`config.mk`:
```
export PLATFORM = ihp-sg13g2
export DESIGN_NAME = keypad_digit_editor
export DESIGN_NICKNAME = d
export VERILOG_FILES = /design/src/rtl/keypad_pkg.sv /design/src/rtl/keypad_scan_debounce.sv /design/src/rtl/keypad_digit_editor.sv
export SDC_FILE = /design/constraint.sdc
export NUM_CORES = 1
export LEC_CHECK = 0
export ABC_CLOCK_PERIOD_IN_PS = 2600
export BUFFER_PORTS_ARGS = -buffer_cell sg13g2_buf_2
export CORE_MARGIN = 17
export CORE_UTILIZATION = 60
export DETAILED_ROUTE_END_ITERATION = 16
export PLACE_DENSITY = 0.83
export SLEW_MARGIN = 10
export SYNTH_ARGS = -nofsm -noshare
export SYNTH_HDL_FRONTEND = slang
export SYNTH_SLANG_ARGS = --single-unit
```
`constraint.sdc`:
```
create_clock -name clk -period 2.6 [get_ports clk]
set_input_delay 0.13 -clock clk [delete_from_list [all_inputs] [get_ports clk]]
set_output_delay 0.13 -clock clk [all_outputs]
set_load 0.02 [all_outputs]
```
`src/rtl/keypad_pkg.sv`:
```
// keypad_pkg: key codes, keypad layout decode and debounce state encoding shared by the
// keypad scanner and the digit editor.
`default_nettype none

package keypad_pkg;

    // Sixteen physical keys plus NONE/MULTI need a fifth code bit.
    localparam int KEY_W = 5;
    typedef logic [KEY_W-1:0] key_t;

    localparam key_t KEY_0     = 5'd0;
    localparam key_t KEY_1     = 5'd1;
    localparam key_t KEY_2     = 5'd2;
    localparam key_t KEY_3     = 5'd3;
    localparam key_t KEY_4     = 5'd4;
    localparam key_t KEY_5     = 5'd5;
    localparam key_t KEY_6     = 5'd6;
    localparam key_t KEY_7     = 5'd7;
    localparam key_t KEY_8     = 5'd8;
    localparam key_t KEY_9     = 5'd9;
    localparam key_t KEY_A     = 5'd10;
    localparam key_t KEY_B     = 5'd11;
    localparam key_t KEY_C     = 5'd12;
    localparam key_t KEY_D     = 5'd13;
    localparam key_t KEY_STAR  = 5'd14;
    localparam key_t KEY_HASH  = 5'd15;
    localparam key_t KEY_NONE  = 5'd16;
    localparam key_t KEY_MULTI = 5'd17;

    typedef enum logic [1:0] {
        DB_IDLE      = 2'd0,
        DB_PRESS_CNT = 2'd1,
        DB_HELD      = 2'd2,
        DB_REL_CNT   = 2'd3
    } db_state_e;

    // Layout: rows 1 2 3 A / 4 5 6 B / 7 8 9 C / * 0 # D, columns left to right.
    function automatic key_t decode_rc(input logic [1:0] c, input logic [1:0] r);
        key_t k;
        case ({r, c})
            4'h0: k = KEY_1;    4'h1: k = KEY_2;  4'h2: k = KEY_3;    4'h3: k = KEY_A;
            4'h4: k = KEY_4;    4'h5: k = KEY_5;  4'h6: k = KEY_6;    4'h7: k = KEY_B;
            4'h8: k = KEY_7;    4'h9: k = KEY_8;  4'hA: k = KEY_9;    4'hB: k = KEY_C;
            4'hC: k = KEY_STAR; 4'hD: k = KEY_0;  4'hE: k = KEY_HASH; default: k = KEY_D;
        endcase
        return k;
    endfunction

endpackage

`default_nettype wire

```
`src/rtl/keypad_scan_debounce.sv`:
```
// keypad_scan_debounce: drives keypad columns, synchronises rows, assembles full scans and
// debounces them into one key_evt pulse per press.
`default_nettype none

module keypad_scan_debounce
    import keypad_pkg::*;
#(
    parameter int SCAN_DIV       = 100_000,
    parameter int DEBOUNCE_SCANS = 20
) (
    input  logic       clk,
    input  logic       rst,
    input  logic [3:0] row,
    output logic [3:0] col,
    output logic       key_evt,
    output key_t       key_code
);

    localparam int DIV_W = $clog2(SCAN_DIV + 1);
    localparam int CNT_W = $clog2(DEBOUNCE_SCANS + 1);

    logic [DIV_W-1:0] div_q;
    logic [1:0]       col_idx_q;
    logic [3:0]       row_m_q, row_s_q;
    logic             acc_any_q, acc_multi_q;
    key_t             acc_code_q;
    logic             any_d, multi_d;
    key_t             code_d;
    logic             slot_end, scan_done;
    key_t             scan_code;

    db_state_e        state_q, state_d;
    logic [CNT_W-1:0] cnt_q, cnt_d;
    key_t             cand_q, cand_d;
    logic             evt_q, evt_d;

    assign slot_end  = (div_q == DIV_W'(SCAN_DIV - 1));
    assign scan_done = slot_end && (col_idx_q == 2'd3);
    assign col       = ~(4'b0001 << col_idx_q);

    // Fold this slot's active rows into the running scan result.
    always_comb begin
        any_d   = acc_any_q;
        multi_d = acc_multi_q;
        code_d  = acc_code_q;
        for (int r = 0; r < 4; r++) begin
            if (!row_s_q[r]) begin
                if (any_d) multi_d = 1'b1;
                any_d  = 1'b1;
                code_d = decode_rc(col_idx_q, 2'(r));
            end
        end
        scan_code = !any_d ? KEY_NONE : (multi_d ? KEY_MULTI : code_d);
    end

    always_ff @(posedge clk) begin
        if (!rst) begin
            div_q       <= '0;
            col_idx_q   <= 2'd0;
            row_m_q     <= 4'hF;
            row_s_q     <= 4'hF;
            acc_any_q   <= 1'b0;
            acc_multi_q <= 1'b0;
            acc_code_q  <= KEY_NONE;
        end else begin
            row_m_q <= row;
            row_s_q <= row_m_q;
            if (slot_end) begin
                div_q     <= '0;
                col_idx_q <= col_idx_q + 2'd1;
                if (col_idx_q == 2'd3) begin
                    acc_any_q   <= 1'b0;
                    acc_multi_q <= 1'b0;
                    acc_code_q  <= KEY_NONE;
                end else begin
                    acc_any_q   <= any_d;
                    acc_multi_q <= multi_d;
                    acc_code_q  <= code_d;
                end
            end else begin
                div_q <= div_q + DIV_W'(1);
            end
        end
    end

    always_ff @(posedge clk) begin
        if (!rst) begin
            state_q <= DB_IDLE;
            cnt_q   <= '0;
            cand_q  <= KEY_NONE;
            evt_q   <= 1'b0;
        end else begin
            state_q <= state_d;
            cnt_q   <= cnt_d;
            cand_q  <= cand_d;
            evt_q   <= evt_d;
        end
    end

    // The first scan showing a code already counts as one of DEBOUNCE_SCANS.
    always_comb begin
        state_d = state_q;
        cnt_d   = cnt_q;
        cand_d  = cand_q;
        evt_d   = 1'b0;
        if (scan_done) begin
            case (state_q)
                DB_IDLE: begin
                    if (scan_code != KEY_NONE && scan_code != KEY_MULTI) begin
                        cand_d = scan_code;
                        cnt_d  = CNT_W'(1);
                        if (DEBOUNCE_SCANS <= 1) begin
                            state_d = DB_HELD;
                            evt_d   = 1'b1;
                        end else begin
                            state_d = DB_PRESS_CNT;
                        end
                    end
                end
                DB_PRESS_CNT: begin
                    if (scan_code == KEY_NONE || scan_code == KEY_MULTI) begin
                        state_d = DB_IDLE;
                    end else if (scan_code != cand_q) begin
                        cand_d = scan_code;
                        cnt_d  = CNT_W'(1);
                    end else if (cnt_q >= CNT_W'(DEBOUNCE_SCANS - 1)) begin
                        state_d = DB_HELD;
                        evt_d   = 1'b1;
                    end else begin
                        cnt_d = cnt_q + CNT_W'(1);
                    end
                end
                DB_HELD: begin
                    if (scan_code == KEY_NONE) begin
                        cnt_d   = CNT_W'(1);
                        state_d = (DEBOUNCE_SCANS <= 1) ? DB_IDLE : DB_REL_CNT;
                    end
                end
                DB_REL_CNT: begin
                    if (scan_code != KEY_NONE) begin
                        state_d = DB_HELD;
                    end else if (cnt_q >= CNT_W'(DEBOUNCE_SCANS - 1)) begin
                        state_d = DB_IDLE;
                    end else begin
                        cnt_d = cnt_q + CNT_W'(1);
                    end
                end
                default: state_d = DB_IDLE;
            endcase
        end
    end

    assign key_evt  = evt_q;
    assign key_code = cand_q;

endmodule

`default_nettype wire

```
`src/rtl/keypad_digit_editor.sv`:
```
// +----------------------------------------------------------------------------------------+
// | keypad_digit_editor: keypad-driven N-digit BCD editor with commit/cancel and preload.  |
// | Revision: 1.0                                                                          |
// +----------------------------------------------------------------------------------------+
`default_nettype none

module keypad_digit_editor
    import keypad_pkg::*;
#(
    parameter int                      NUM_DIGITS     = 6,
    parameter int                      SCAN_DIV       = 100_000,
    parameter int                      DEBOUNCE_SCANS = 20,
    parameter logic [4*NUM_DIGITS-1:0] DIGIT_MAX      = 24'h295959,
    parameter int                      AUTO_ADVANCE   = 1,
    parameter int                      HOUR_CHECK     = 1,
    localparam int                     CW             = $clog2(NUM_DIGITS)
) (
    input  logic                    clk,
    input  logic                    rst,
    input  logic                    en,
    input  logic [3:0]              row,
    output logic [3:0]              col,
    input  logic                    load,
    input  logic [4*NUM_DIGITS-1:0] digits_in,
    output logic [4*NUM_DIGITS-1:0] digits,
    output logic [CW-1:0]           cursor,
    output logic                    key_valid,
    output key_t                    key_code,
    output logic                    commit,
    output logic                    cancel,
    output logic                    err
);

    localparam logic [CW-1:0] LAST = CW'(NUM_DIGITS - 1);
    localparam logic [CW-1:0] NEXT = CW'(NUM_DIGITS - 2);

    logic                    key_evt;
    key_t                    evt_code;
    logic [4*NUM_DIGITS-1:0] digits_q, digits_d, snap_q, snap_d;
    logic [CW-1:0]           cursor_q, cursor_d, cur_inc, cur_dec;
    logic                    key_valid_q, commit_q, commit_d, cancel_q, cancel_d, err_q, err_d;
    key_t                    key_code_q;
    logic [3:0]              val, cur_max;
    logic                    hour_ok, clamp;

    keypad_scan_debounce #(
        .SCAN_DIV       (SCAN_DIV),
        .DEBOUNCE_SCANS (DEBOUNCE_SCANS)
    ) u_scan (
        .clk      (clk),
        .rst      (rst),
        .row      (row),
        .col      (col),
        .key_evt  (key_evt),
        .key_code (evt_code)
    );

    assign val     = evt_code[3:0];
    assign cur_max = DIGIT_MAX[4*cursor_q +: 4];
    assign cur_inc = (cursor_q == LAST) ? '0 : cursor_q + CW'(1);
    assign cur_dec = (cursor_q == '0) ? LAST : cursor_q - CW'(1);

    // Hour rule: a leading 2 caps the next digit at 3, and typing the 2 clamps it.
    always_comb begin
        hour_ok = 1'b1;
        clamp   = 1'b0;
        if (HOUR_CHECK != 0) begin
            if (cursor_q == NEXT && digits_q[4*(NUM_DIGITS-1) +: 4] == 4'd2 && val > 4'd3)
                hour_ok = 1'b0;
            if (cursor_q == LAST && val == 4'd2 && digits_q[4*(NUM_DIGITS-2) +: 4] > 4'd3)
                clamp = 1'b1;
        end
    end

    always_comb begin
        digits_d = digits_q;
        snap_d   = snap_q;
        cursor_d = cursor_q;
        commit_d = 1'b0;
        cancel_d = 1'b0;
        err_d    = 1'b0;
        if (load) begin
            digits_d = digits_in;
            snap_d   = digits_in;
            cursor_d = LAST;
        end else if (key_evt && en) begin
            if (evt_code <= KEY_9) begin
                if (val <= cur_max && hour_ok) begin
                    digits_d[4*cursor_q +: 4] = val;
                    if (clamp) digits_d[4*(NUM_DIGITS-2) +: 4] = 4'd3;
                    if (AUTO_ADVANCE != 0) cursor_d = cur_dec;
                end else begin
                    err_d = 1'b1;
                end
            end else begin
                case (evt_code)
                    KEY_STAR: cursor_d = cur_inc;
                    KEY_HASH: cursor_d = cur_dec;
                    KEY_A: begin
                        snap_d   = digits_q;
                        commit_d = 1'b1;
                    end
                    KEY_B: begin
                        digits_d = snap_q;
                        cursor_d = LAST;
                        cancel_d = 1'b1;
                    end
                    KEY_C: begin
                        digits_d = '0;
                        cursor_d = LAST;
                    end
                    default: err_d = 1'b1;
                endcase
            end
        end
    end

    always_ff @(posedge clk) begin
        if (!rst) begin
            digits_q    <= '0;
            snap_q      <= '0;
            cursor_q    <= LAST;
            key_valid_q <= 1'b0;
            key_code_q  <= KEY_NONE;
            commit_q    <= 1'b0;
            cancel_q    <= 1'b0;
            err_q       <= 1'b0;
        end else begin
            digits_q    <= digits_d;
            snap_q      <= snap_d;
            cursor_q    <= cursor_d;
            key_valid_q <= key_evt;
            commit_q    <= commit_d;
            cancel_q    <= cancel_d;
            err_q       <= err_d;
            if (key_evt) key_code_q <= evt_code;
        end
    end

    assign digits    = digits_q;
    assign cursor    = cursor_q;
    assign key_valid = key_valid_q;
    assign key_code  = key_code_q;
    assign commit    = commit_q;
    assign cancel    = cancel_q;
    assign err       = err_q;

endmodule

`default_nettype wire
```
# Word level (Yosys, flattened, before mapping)

Index checks and enable logic that the tools add are counted.

RAM bits: 0
Bits in latches: 0
Memory bits (read-only): 0
Flip-flop bits (word level): 107
Input bits: 32
Output and inout port bits: 40
Word-level logic and storage cells: 169
Memories: 0

$add $sub $neg: 6
Multiplexer cells: 68
Multipliers: 0
$lt $le $gt $ge: 5
Equal/unequal tests: 32
Shift-type cells: 4
Reduce and logical (&&, ||, !) cells: 30
Bitwise operators: 5
Divide/modulo/power cells: 0

Operators by type and width:

| cell                                                        | count |
|---|---|
| two-way mux 24 bit                                          | 8 |
| two-way mux 5 bit                                           | 16 |
| one-hot mux 5 bit (4 select lines)                          | 4 |
| one-hot mux 24 bit (2 select lines)                         | 1 |
| negation 5 -> 34 bit                                        | 1 |
| variable shift 4 x 34 -> 24 bit (first input constant)      | 1 |
| variable part select 4 x 34 -> 24 bit                       | 1 |
| == test 5 x 4 -> 1 bit (second input constant)              | 5 |
| bitwise mux 24 bit                                          | 1 |
| variable part select 24 x 6 -> 4 bit (first input constant) | 1 |
| two-way mux 1 bit                                           | 22 |
| adder 17 x 1 -> 17 bit (second input constant)              | 1 |
| == test 17 bit (second input constant)                      | 1 |
| two-way mux 2 bit                                           | 7 |
| two-way mux 3 bit                                           | 4 |
| one-hot mux 4 bit (3 select lines)                          | 1 |
| == test 5 bit (second input constant)                       | 2 |
| inequality test 5 bit (second input constant)               | 2 |
| one-hot mux 5 bit (2 select lines)                          | 1 |
| AND reduction 5 bit                                         | 2 |
| OR reduction 5 bit                                          | 2 |
| one-hot mux 3 bit (3 select lines)                          | 1 |
| AND reduction 3 bit                                         | 3 |
| == test 2 bit (second input constant)                       | 4 |
| 31 further kinds                                            | 58 |

# Longest topological paths before layout

Gate-level depths: netlist (run 1).

Depth after elaboration: 14
Mapped depth: 13
Depth with buffers taken out: 9

# Modules after synthesis

Synthesis (run 1) repeated with hierarchy kept, for this count alone.

Cell total of the unflattened synthesis: 761
Area total of the unflattened synthesis: 12041.8 um2

By module, submodules not included:

| module               | area an instance (um2) | instances | seq. area each (um2) | cells an instance |
|---|---|---|---|---|
| keypad_digit_editor  | 6912.6                 | 1         | 3135.3               | 443 |
| keypad_scan_debounce | 5129.1                 | 1         | 2302.5               | 318 |

# Worst setup path before layout (run 1)

No wires, ideal clock.

Path type: register -> register
Start point: register u_scan.row_s_q[1]
End point: register u_scan.cnt_q[3]
Buffers on the path: 3
Clock period less this slack: 1600 ps
Setup slack: 1000 ps
Library setup time: 138 ps
Data arrival time: 1462 ps
Data required time: 2462 ps
Stages on the path, launching flop included: 12
Cells stage by stage: dfrbpq_1 buf_8 and2_2 buf_8 mux2_1 or2_1 a21oi_2 a21o_1 buf_8 mux2_2 or3_1 a221oi_1

Word-level cells in the longest chain between the ends: 11
Elaborated cells on any way between the ends: 28
Those cells by class: 9 x eq/ne; 16 x mux; 3 x reduce/logical

Ends and longest elaborated chain:

| item                                                                             | RTL line                    | text |
|---|---|---|
| start, declared                                                                  | keypad_scan_debounce.sv:24  | `logic [3:0] row_m_q, row_s_q;` |
| start signal, assigned                                                           | keypad_scan_debounce.sv:67  | `row_s_q <= row_m_q;` |
| two-way mux 1 bit                                                                | keypad_scan_debounce.sv:47  | `if (!row_s_q[r]) begin` |
| two-way mux 1 bit                                                                | keypad_scan_debounce.sv:48  | `if (any_d) multi_d = 1'b1;` |
| two-way mux 1 bit                                                                | keypad_scan_debounce.sv:47  |  |
| two-way mux 1 bit                                                                | keypad_scan_debounce.sv:48  |  |
| two-way mux 1 bit                                                                | keypad_scan_debounce.sv:47  |  |
| two-way mux 5 bit                                                                | keypad_scan_debounce.sv:53  | `scan_code = !any_d ? KEY_NONE : (multi_d ? KEY_MULTI : code_d);` |
| two-way mux 5 bit (*)                                                            | keypad_scan_debounce.sv:53  |  |
| inequality test 5 bit (tied with other cells)                                    | keypad_scan_debounce.sv:123 | `end else if (scan_code != cand_q) begin` |
| two-way mux 5 bit (tied with other cells)                                        | keypad_scan_debounce.sv:123 |  |
| two-way mux 5 bit (tied with other cells)                                        | keypad_scan_debounce.sv:121 | `if (scan_code == KEY_NONE \|\| scan_code == KEY_MULTI) begin` |
| one-hot mux 5 bit (4 select lines) / AND reduction 5 bit (equally long branches) | n/a                         |  |
| end signal, assigned                                                             | keypad_scan_debounce.sv:94  | `cnt_q <= cnt_d;` |
| end, declared                                                                    | keypad_scan_debounce.sv:33  | `logic [CNT_W-1:0] cnt_q, cnt_d;` |

Mark *: on every way between the ends. The rest lies on a longest branch, timed or not. The select of a mux whose other input is x is not followed.
A chain may end at the register's enable or synchronous reset.

# Final worst setup path (run 1)

Start point: register u_scan.row_s_q[2]
End point: register u_scan.cnt_q[2]

Word-level cells in the longest chain between the ends: 9
Elaborated cells on any way between the ends: 24
Those cells by class: 9 x eq/ne; 12 x mux; 3 x reduce/logical

Ends and longest elaborated chain:

| item                                                                             | RTL line |
|---|---|
| two-way mux 1 bit                                                                | keypad_scan_debounce.sv:47 |
| two-way mux 1 bit                                                                | keypad_scan_debounce.sv:48 |
| two-way mux 1 bit                                                                | keypad_scan_debounce.sv:47 |
| two-way mux 5 bit                                                                | keypad_scan_debounce.sv:53 |
| two-way mux 5 bit (*)                                                            | keypad_scan_debounce.sv:53 |
| inequality test 5 bit (tied with other cells)                                    | keypad_scan_debounce.sv:123 |
| two-way mux 5 bit (tied with other cells)                                        | keypad_scan_debounce.sv:123 |
| two-way mux 5 bit (tied with other cells)                                        | keypad_scan_debounce.sv:121 |
| one-hot mux 5 bit (4 select lines) / AND reduction 5 bit (equally long branches) | n/a |

Marks and branches as above.

==> flow_summary.yaml, run 1 <==
floorplanning:
  rows: 36
  die_area_mm2: 0.03077
  taps: 0
  die_h_um: 175.4
  io_pins: 72
  die_width_um: 175.4
  initial_core_util: 0.6249
  placeableCoreArea_mm2: 0.01920
synthesis:
  seq_area_frac_synth: 0.4532
  yosysWarnings: 1
  synth_area_per_cell_um2: 15.96
  synth_top_area_share: 0.4532
  ys_ff_latch: 111
  synth_area_mm2: 0.01200
  synth.area.top_cells: "dfrbpq_1, nor2_1, mux2_1, a221oi_1, nand2_1"
  synth.distinct_cells: 42
  yosysTopAreaCell: "dfrbpq_1"
  syn_inst: 752
worst_setup_path:
  crit_chain: "buf_1 > and2_1 > nand3_1 > xor2_1 > and4_1 > o21ai_1 > a221oi_1 > buf_1 > o21ai_1 > a221oi_1"
  crit_start: "u_scan.row_s_q[2]"
  crit_type: "flip-flop to flip-flop"
  required_ps: 2760
  start_kind: "flip-flop"
  arrival_ps: 2490
  critPathCapture: "u_scan.cnt_q[2]"
  crit_fanout: 8
  crit_slowest_cell: "a221oi_1"
  worst_path_largest_cell_delay_ps: 410
  worst_setup_path_end_kind: "flip-flop"
  reg2regPathDepth: 10
  r2r_slack_ps: 270
  reg2reg_from: "u_scan.row_s_q[2]"
  rr_endpoint: "u_scan.cnt_q[2]"
detailed_routing:
  via_per_inst: 6.346
  ant_nets: 0
  drt_iter0_markers: 646
  drc: 0
  vias: 5997
  wl_per_cell_um: 24.42
  dr.pass1.iters: 5
  wl_um: 23080
clock_tree:
  cts.sinks: 111
  cts_max_level: 4
  holdBufCountCts: 4
  cts_resized: 0
  clk_latency_ps: 300
  cts_tree: "built"
  path_clk_slew_ps: 30
  cts-root-buf: "buf_8"
  cts_setup_buffers: 0
  numCtsBuffers: 17
  clock_path_buffers: 2
power_and_ir_drop:
  vdd_ir_drop_max_v: 0.003120
  p_leak_nw: 414.1
  powerDensity_mw_per_mm2: 288.7
cells_and_area:
  final_layout_size_suffix_gt1_frac: 0.1175
  stdcell_area_mm2: 0.01398
  fillers: 835
  diodes: 0
  area_growth_pct: 16.51
  fin_nets: 978
timing:
  hold_viol: 0
  setup_viol: 0
  fin_setup_tns_ps: 0
  finalCritPeriodShare: 0.8947
  fanout_violations: 1
  finClkSkew_ps: 8.021
  worstMarginPinSlew_ps: 656.3
  max_slew_margin: 0.7383
  fin_crit_ps: 2326
  setup_ws_ps: 273.8
  rsz0062_at_grt: "no"
  slew_viol_final: 0
  fmax_mhz: 429.9
place:
  gp_congestion: 0.5076
  post-place-ws_ps: 365.6
  io_buffers: 71
  dp_hpwl_um: 17990
  place_area_mm2: 0.01316
outcome:
  run_status: "finished, violations left"
  violations: "max-fanout violations"
global_routing:
  grt_usage: 0.1025
  grt_max_degree: 17
  grt-ovfl-total: 0
  grt_pass1_vias: 5795
  antenna_found_initial: 0
  grt_pass1_wl_um: 37300
job:
  drv_cap: 0
worst_hold_path:
  hold_path_class: "primary input to flip-flop"
  worstHoldStart: "digits_in[15]"
[cell families (layout without fill, tap and decap cells)]
family	after synthesis	in the layout	share of synthesized area
and+or+nand+nor	364	364	0.2815
AOI/OAI and AO/OA	127	127	0.1165
xor gates and xnor gates	23	23	0.02782
buffers and inverters	93	176	0.07001
DFF	111	111	0.4532
other	1	111	0.0006048
muxes	33	33	0.05035
[cells in the mapped netlist, drive strengths merged]
library cell,instances
dfrbpq,111
nor2,81
buf,68
nand2,63
nor3,46
a21oi,43
mux2,33
a221oi,32
nor2b,32
nand2b,30
o21ai,29
inv,25
or3,24
nand3,17
a22oi,15
nor4,14
and2,13
nand4,13
xnor2,12
xor2,11
and4,9
a21o,8
or2,8
nand3b,7
or4,4
and3,3
tiehi,1
[registers in the layout (all words and copies together) (netlist names), 2 cells and up]
register           count
cur_max                4
cursor                 3
digits                24
key_code               5
snap_q                24
u_scan.acc_code_q      5
u_scan.cnt_q           5
u_scan.col_idx_q       2
u_scan.div_q          17
u_scan.key_code        5
u_scan.row_m_q         4
u_scan.row_s_q         4
u_scan.state_q         2
[report_power, final]
| group | switching [mW] | total, mW | internal [mW] |
|---|---|---|---|
| clock | 0.481 | 1.40 | 0.922 |
| sequential | 0.0249 | 2.37 | 2.35 |
| combinational | 0.154 | 0.260 | 0.106 |
[area by class of cell]
type,instances,area (um2),share of cell area
clock buffers,17,749.3,0.05359
tie cells,111,805.6,0.05762
multi-input cells,547,5715,0.4088
repair buffers,133,1130,0.08085
inverters,25,137.9,0.009862
clock inverters,1,5.443,0.0003893
flip-flops and latches,111,5438,0.3889
[worst max-delay path, delay by kind of cell (launching register included)]
family	cells	cell delay (ps)
xor+xnor	1	150
flops	1	260
simple gates	3	600
compound gates	4	760
buf+inv	2	420
[cell usage in the layout, fill, tap and decap left out, types with 3 or more instances in the layout]
cell	instances
dfrbpq_1	111
tiehi	111
nor2_1	79
buf_2	71
nand2_1	61
buf_1	58
nor3_1	44
a21oi_1	40
a221oi_1	32
nor2b_1	31
nand2b_1	30
mux2_1	30
o21ai_1	29
inv_1	25
or3_1	23
nand3_1	17
buf_16	16
a22oi_1	15
nand4_1	13
and2_1	12
xnor2_1	12
xor2_1	11
nor4_1	9
a21o_1	8
and4_1	8
or2_1	7
nand3b_1	7
nor4_2	5
or4_1	4
dlygate4sd3_1	4
a21oi_2	3
mux2_2	3
and3_1	3
[worst min-delay path by stage]
| stage | endpoint | cells after the start | slack (ps) |
|---|---|---|---|
| 2_1_floorplan | u_scan.row_m_q[0] | 1 | 230 |
| 3_3_place_gp | u_scan.row_m_q[2] | 2 | 290 |
| 3_5_place_dp | u_scan.row_s_q[3] | 1 | 270 |
| 4_1_cts | snap_q[15] | 3 | 20 |
| 5_1_grt | snap_q[9] | 3 | 20 |
| 6_report | snap_q[15] | 3 | 40 |
[metal layers]
layer   wire length [um]  GRT usage  up-vias
Metal2             12400     0.2815     2709
Metal1                 -          -     2993
Metal4              1582   0.004971        2
Metal5                 3          0        -
Metal3              9090     0.1407      293
[stage by stage]
step                      utilization  total power, mW  hold WS (ps)  cells
after global routing           0.7281            4.147         24.74    945
after floorplan                     -            2.586         226.8    862
after CTS                      0.7281            4.058         19.60    945
after detailed placement       0.6854            2.642         270.8    923
after global placement         0.6854            2.629         290.8    923
final                          0.7281            4.037         41.79    945
No activity file was read; power rests on OpenSTA's default activity.
==> run 2, diff against run 1 <==
CORE_UTILIZATION = 55   (was 60)
PLACE_DENSITY = 0.77   (was 0.83)
==> flow_summary.yaml, run 2 (synthesis gave the netlist of run 1 again) <==
outcome:
  run_status: "finished, violations left"
  violations: "max-fanout violations"
worst_hold_path:
  min_path_cells: 2
  worstHoldStart: "row[0]"
  holdPathEnd: "u_scan.row_m_q[0]"
  hold_path_class: "primary input to flip-flop"
worst_setup_path:
  reg2reg_from: "u_scan.row_s_q[1]"
  path_common_cell: "a221oi_1"
  worst_path_largest_cell_delay_ps: 450
  crit_chain: "buf_1 > nand3b_1 > o21ai_1 > a221oi_1 > xnor2_1 > a22oi_1 > a221oi_1 > buf_1 > o21ai_1 > a221oi_1"
  crit_type: "flip-flop to flip-flop"
  start_kind: "flip-flop"
  crit_slowest_cell: "a221oi_1"
  crit_fanout: 8
  required_ps: 2740
  reg2regPathDepth: 10
  worst_setup_path_end_kind: "flip-flop"
  arrival_ps: 2410
  rr_endpoint: "u_scan.cnt_q[3]"
  r2r_slack_ps: 340
place:
  dp_hpwl_um: 17960
  io_buffers: 71
  gp_congestion: 0.4616
floorplanning:
  rows: 38
  die_h_um: 181.7
  taps: 0
  die_width_um: 181.7
  io_pins: 72
  die_area_mm2: 0.03302
  initial_core_util: 0.5669
  placeableCoreArea_mm2: 0.02117
power_and_ir_drop:
  vdd_ir_drop_max_v: 0.003543
  powerDensity_mw_per_mm2: 287.6
  p_leak_nw: 522.5
  total_power_mw: 4.021
detailed_routing:
  ant_nets: 0
  drt_iter0_markers: 532
  dr.pass1.iters: 5
  wl_per_cell_um: 23.97
  vias: 5868
  via_per_inst: 6.203
  drc: 0
  wl_um: 22670
global_routing:
  grt_usage: 0.09380
  grt_pass1_vias: 5792
  grt_pass1_wl_um: 37200
  antenna_found_initial: 0
  grt_max_degree: 17
  grt-ovfl-total: 0
timing:
  hold_viol: 0
  setup_viol: 0
  slew_viol_final: 0
  finalCritPeriodShare: 0.8702
  max_slew_margin: 0.7467
  worstMarginPinSlew_ps: 635.0
  finClkSkew_ps: 6.455
  fanout_violations: 1
  fmax_mhz: 442.0
  fin_setup_tns_ps: 0
  fin_crit_ps: 2263
  rsz0062_at_grt: "no"
  whs_ps: 13.31
clock_tree:
  numCtsBuffers: 17
  path_clk_slew_ps: 30
  cts_resized: 0
  cts.sinks: 111
  clk_latency_ps: 300
  clock_path_buffers: 2
  cts_tree: "built"
  holdBufCountCts: 3
  cts_max_level: 4
  cts-root-buf: "buf_8"
  cts_setup_buffers: 0
cells_and_area:
  area_growth_pct: 16.53
  diodes: 0
  final_layout_size_suffix_gt1_frac: 0.1195
  final_core_util: 0.6606
  fin_nets: 979
  final_cell_mix: "dfrbpq_1, tiehi, nor2_1, buf_2, nand2_1"
  fillers: 1062
job:
  drv_cap: 0
run 2: changes by cell type in the layout (fill, tap and decap cells not counted), sizes merged:
cell | before | now
dlygate4sd3 | 4 | 3
buf | 146 | 148
run 2: worst max path at each step:
stage	slack, ps	end	start	depth (start not counted)
4_1_cts	400	u_scan.cnt_q[3]	u_scan.row_s_q[1]	10
6_report	340	u_scan.cnt_q[3]	u_scan.row_s_q[1]	10
5_1_grt	120	u_scan.cnt_q[3]	u_scan.row_s_q[1]	10
2_1_floorplan	1000	u_scan.cnt_q[3]	u_scan.row_s_q[1]	11
3_5_place_dp	440	u_scan.cnt_q[3]	u_scan.row_s_q[1]	10
3_3_place_gp	550	u_scan.cnt_q[2]	u_scan.row_s_q[2]	10
run 2: layout make-up:
cell class              count  area (um2)  area share
multi-input cells         547        5715      0.4087
inverters                  25       137.9    0.009861
flip-flops and latches    111        5438      0.3889
clock inverters             1       5.443   0.0003893
repair buffers            134        1132     0.08097
clock buffers              17       749.3     0.05359
tie cells                 111       805.6     0.05761
run 2: metal layers:
| metal | routed length, um | global-route usage |
|---|---|---|
| Metal2 | 12460 | 0.2567 |
| Metal5 | 5 | 0 |
| Metal4 | 1125 | 0.001355 |
| Metal3 | 9082 | 0.1321 |
run 2: per-stage QoR:
step / worst slack [ps] / instances / area (um2)
5_1_grt: 118.7 / 946 / 13980
3_5_place_dp: 442.4 / 925 / 13180
3_3_place_gp: 548.8 / 925 / 13180
6_report: 337.4 / 946 / 13980
2_1_floorplan: 1000 / 862 / 12800
4_1_cts: 397.5 / 946 / 13980
run 2: power breakdown:
group | total (mW) | switching (mW) | internal (mW)
clock | 1.39 | 0.469 | 0.922
combinational | 0.258 | 0.152 | 0.105
sequential | 2.37 | 0.0240 | 2.35
total | 4.02 | 0.645 | 3.38
run 2: critical path, delay by kind of cell, from the launching register on:
kind | cells | cell delay (ps)
AOI/OAI and AO/OA | 6 | 1250
buffers and inverters | 2 | 380
DFF | 1 | 210
xor gates and xnor gates | 1 | 180
and+or+nand+nor | 1 | 100
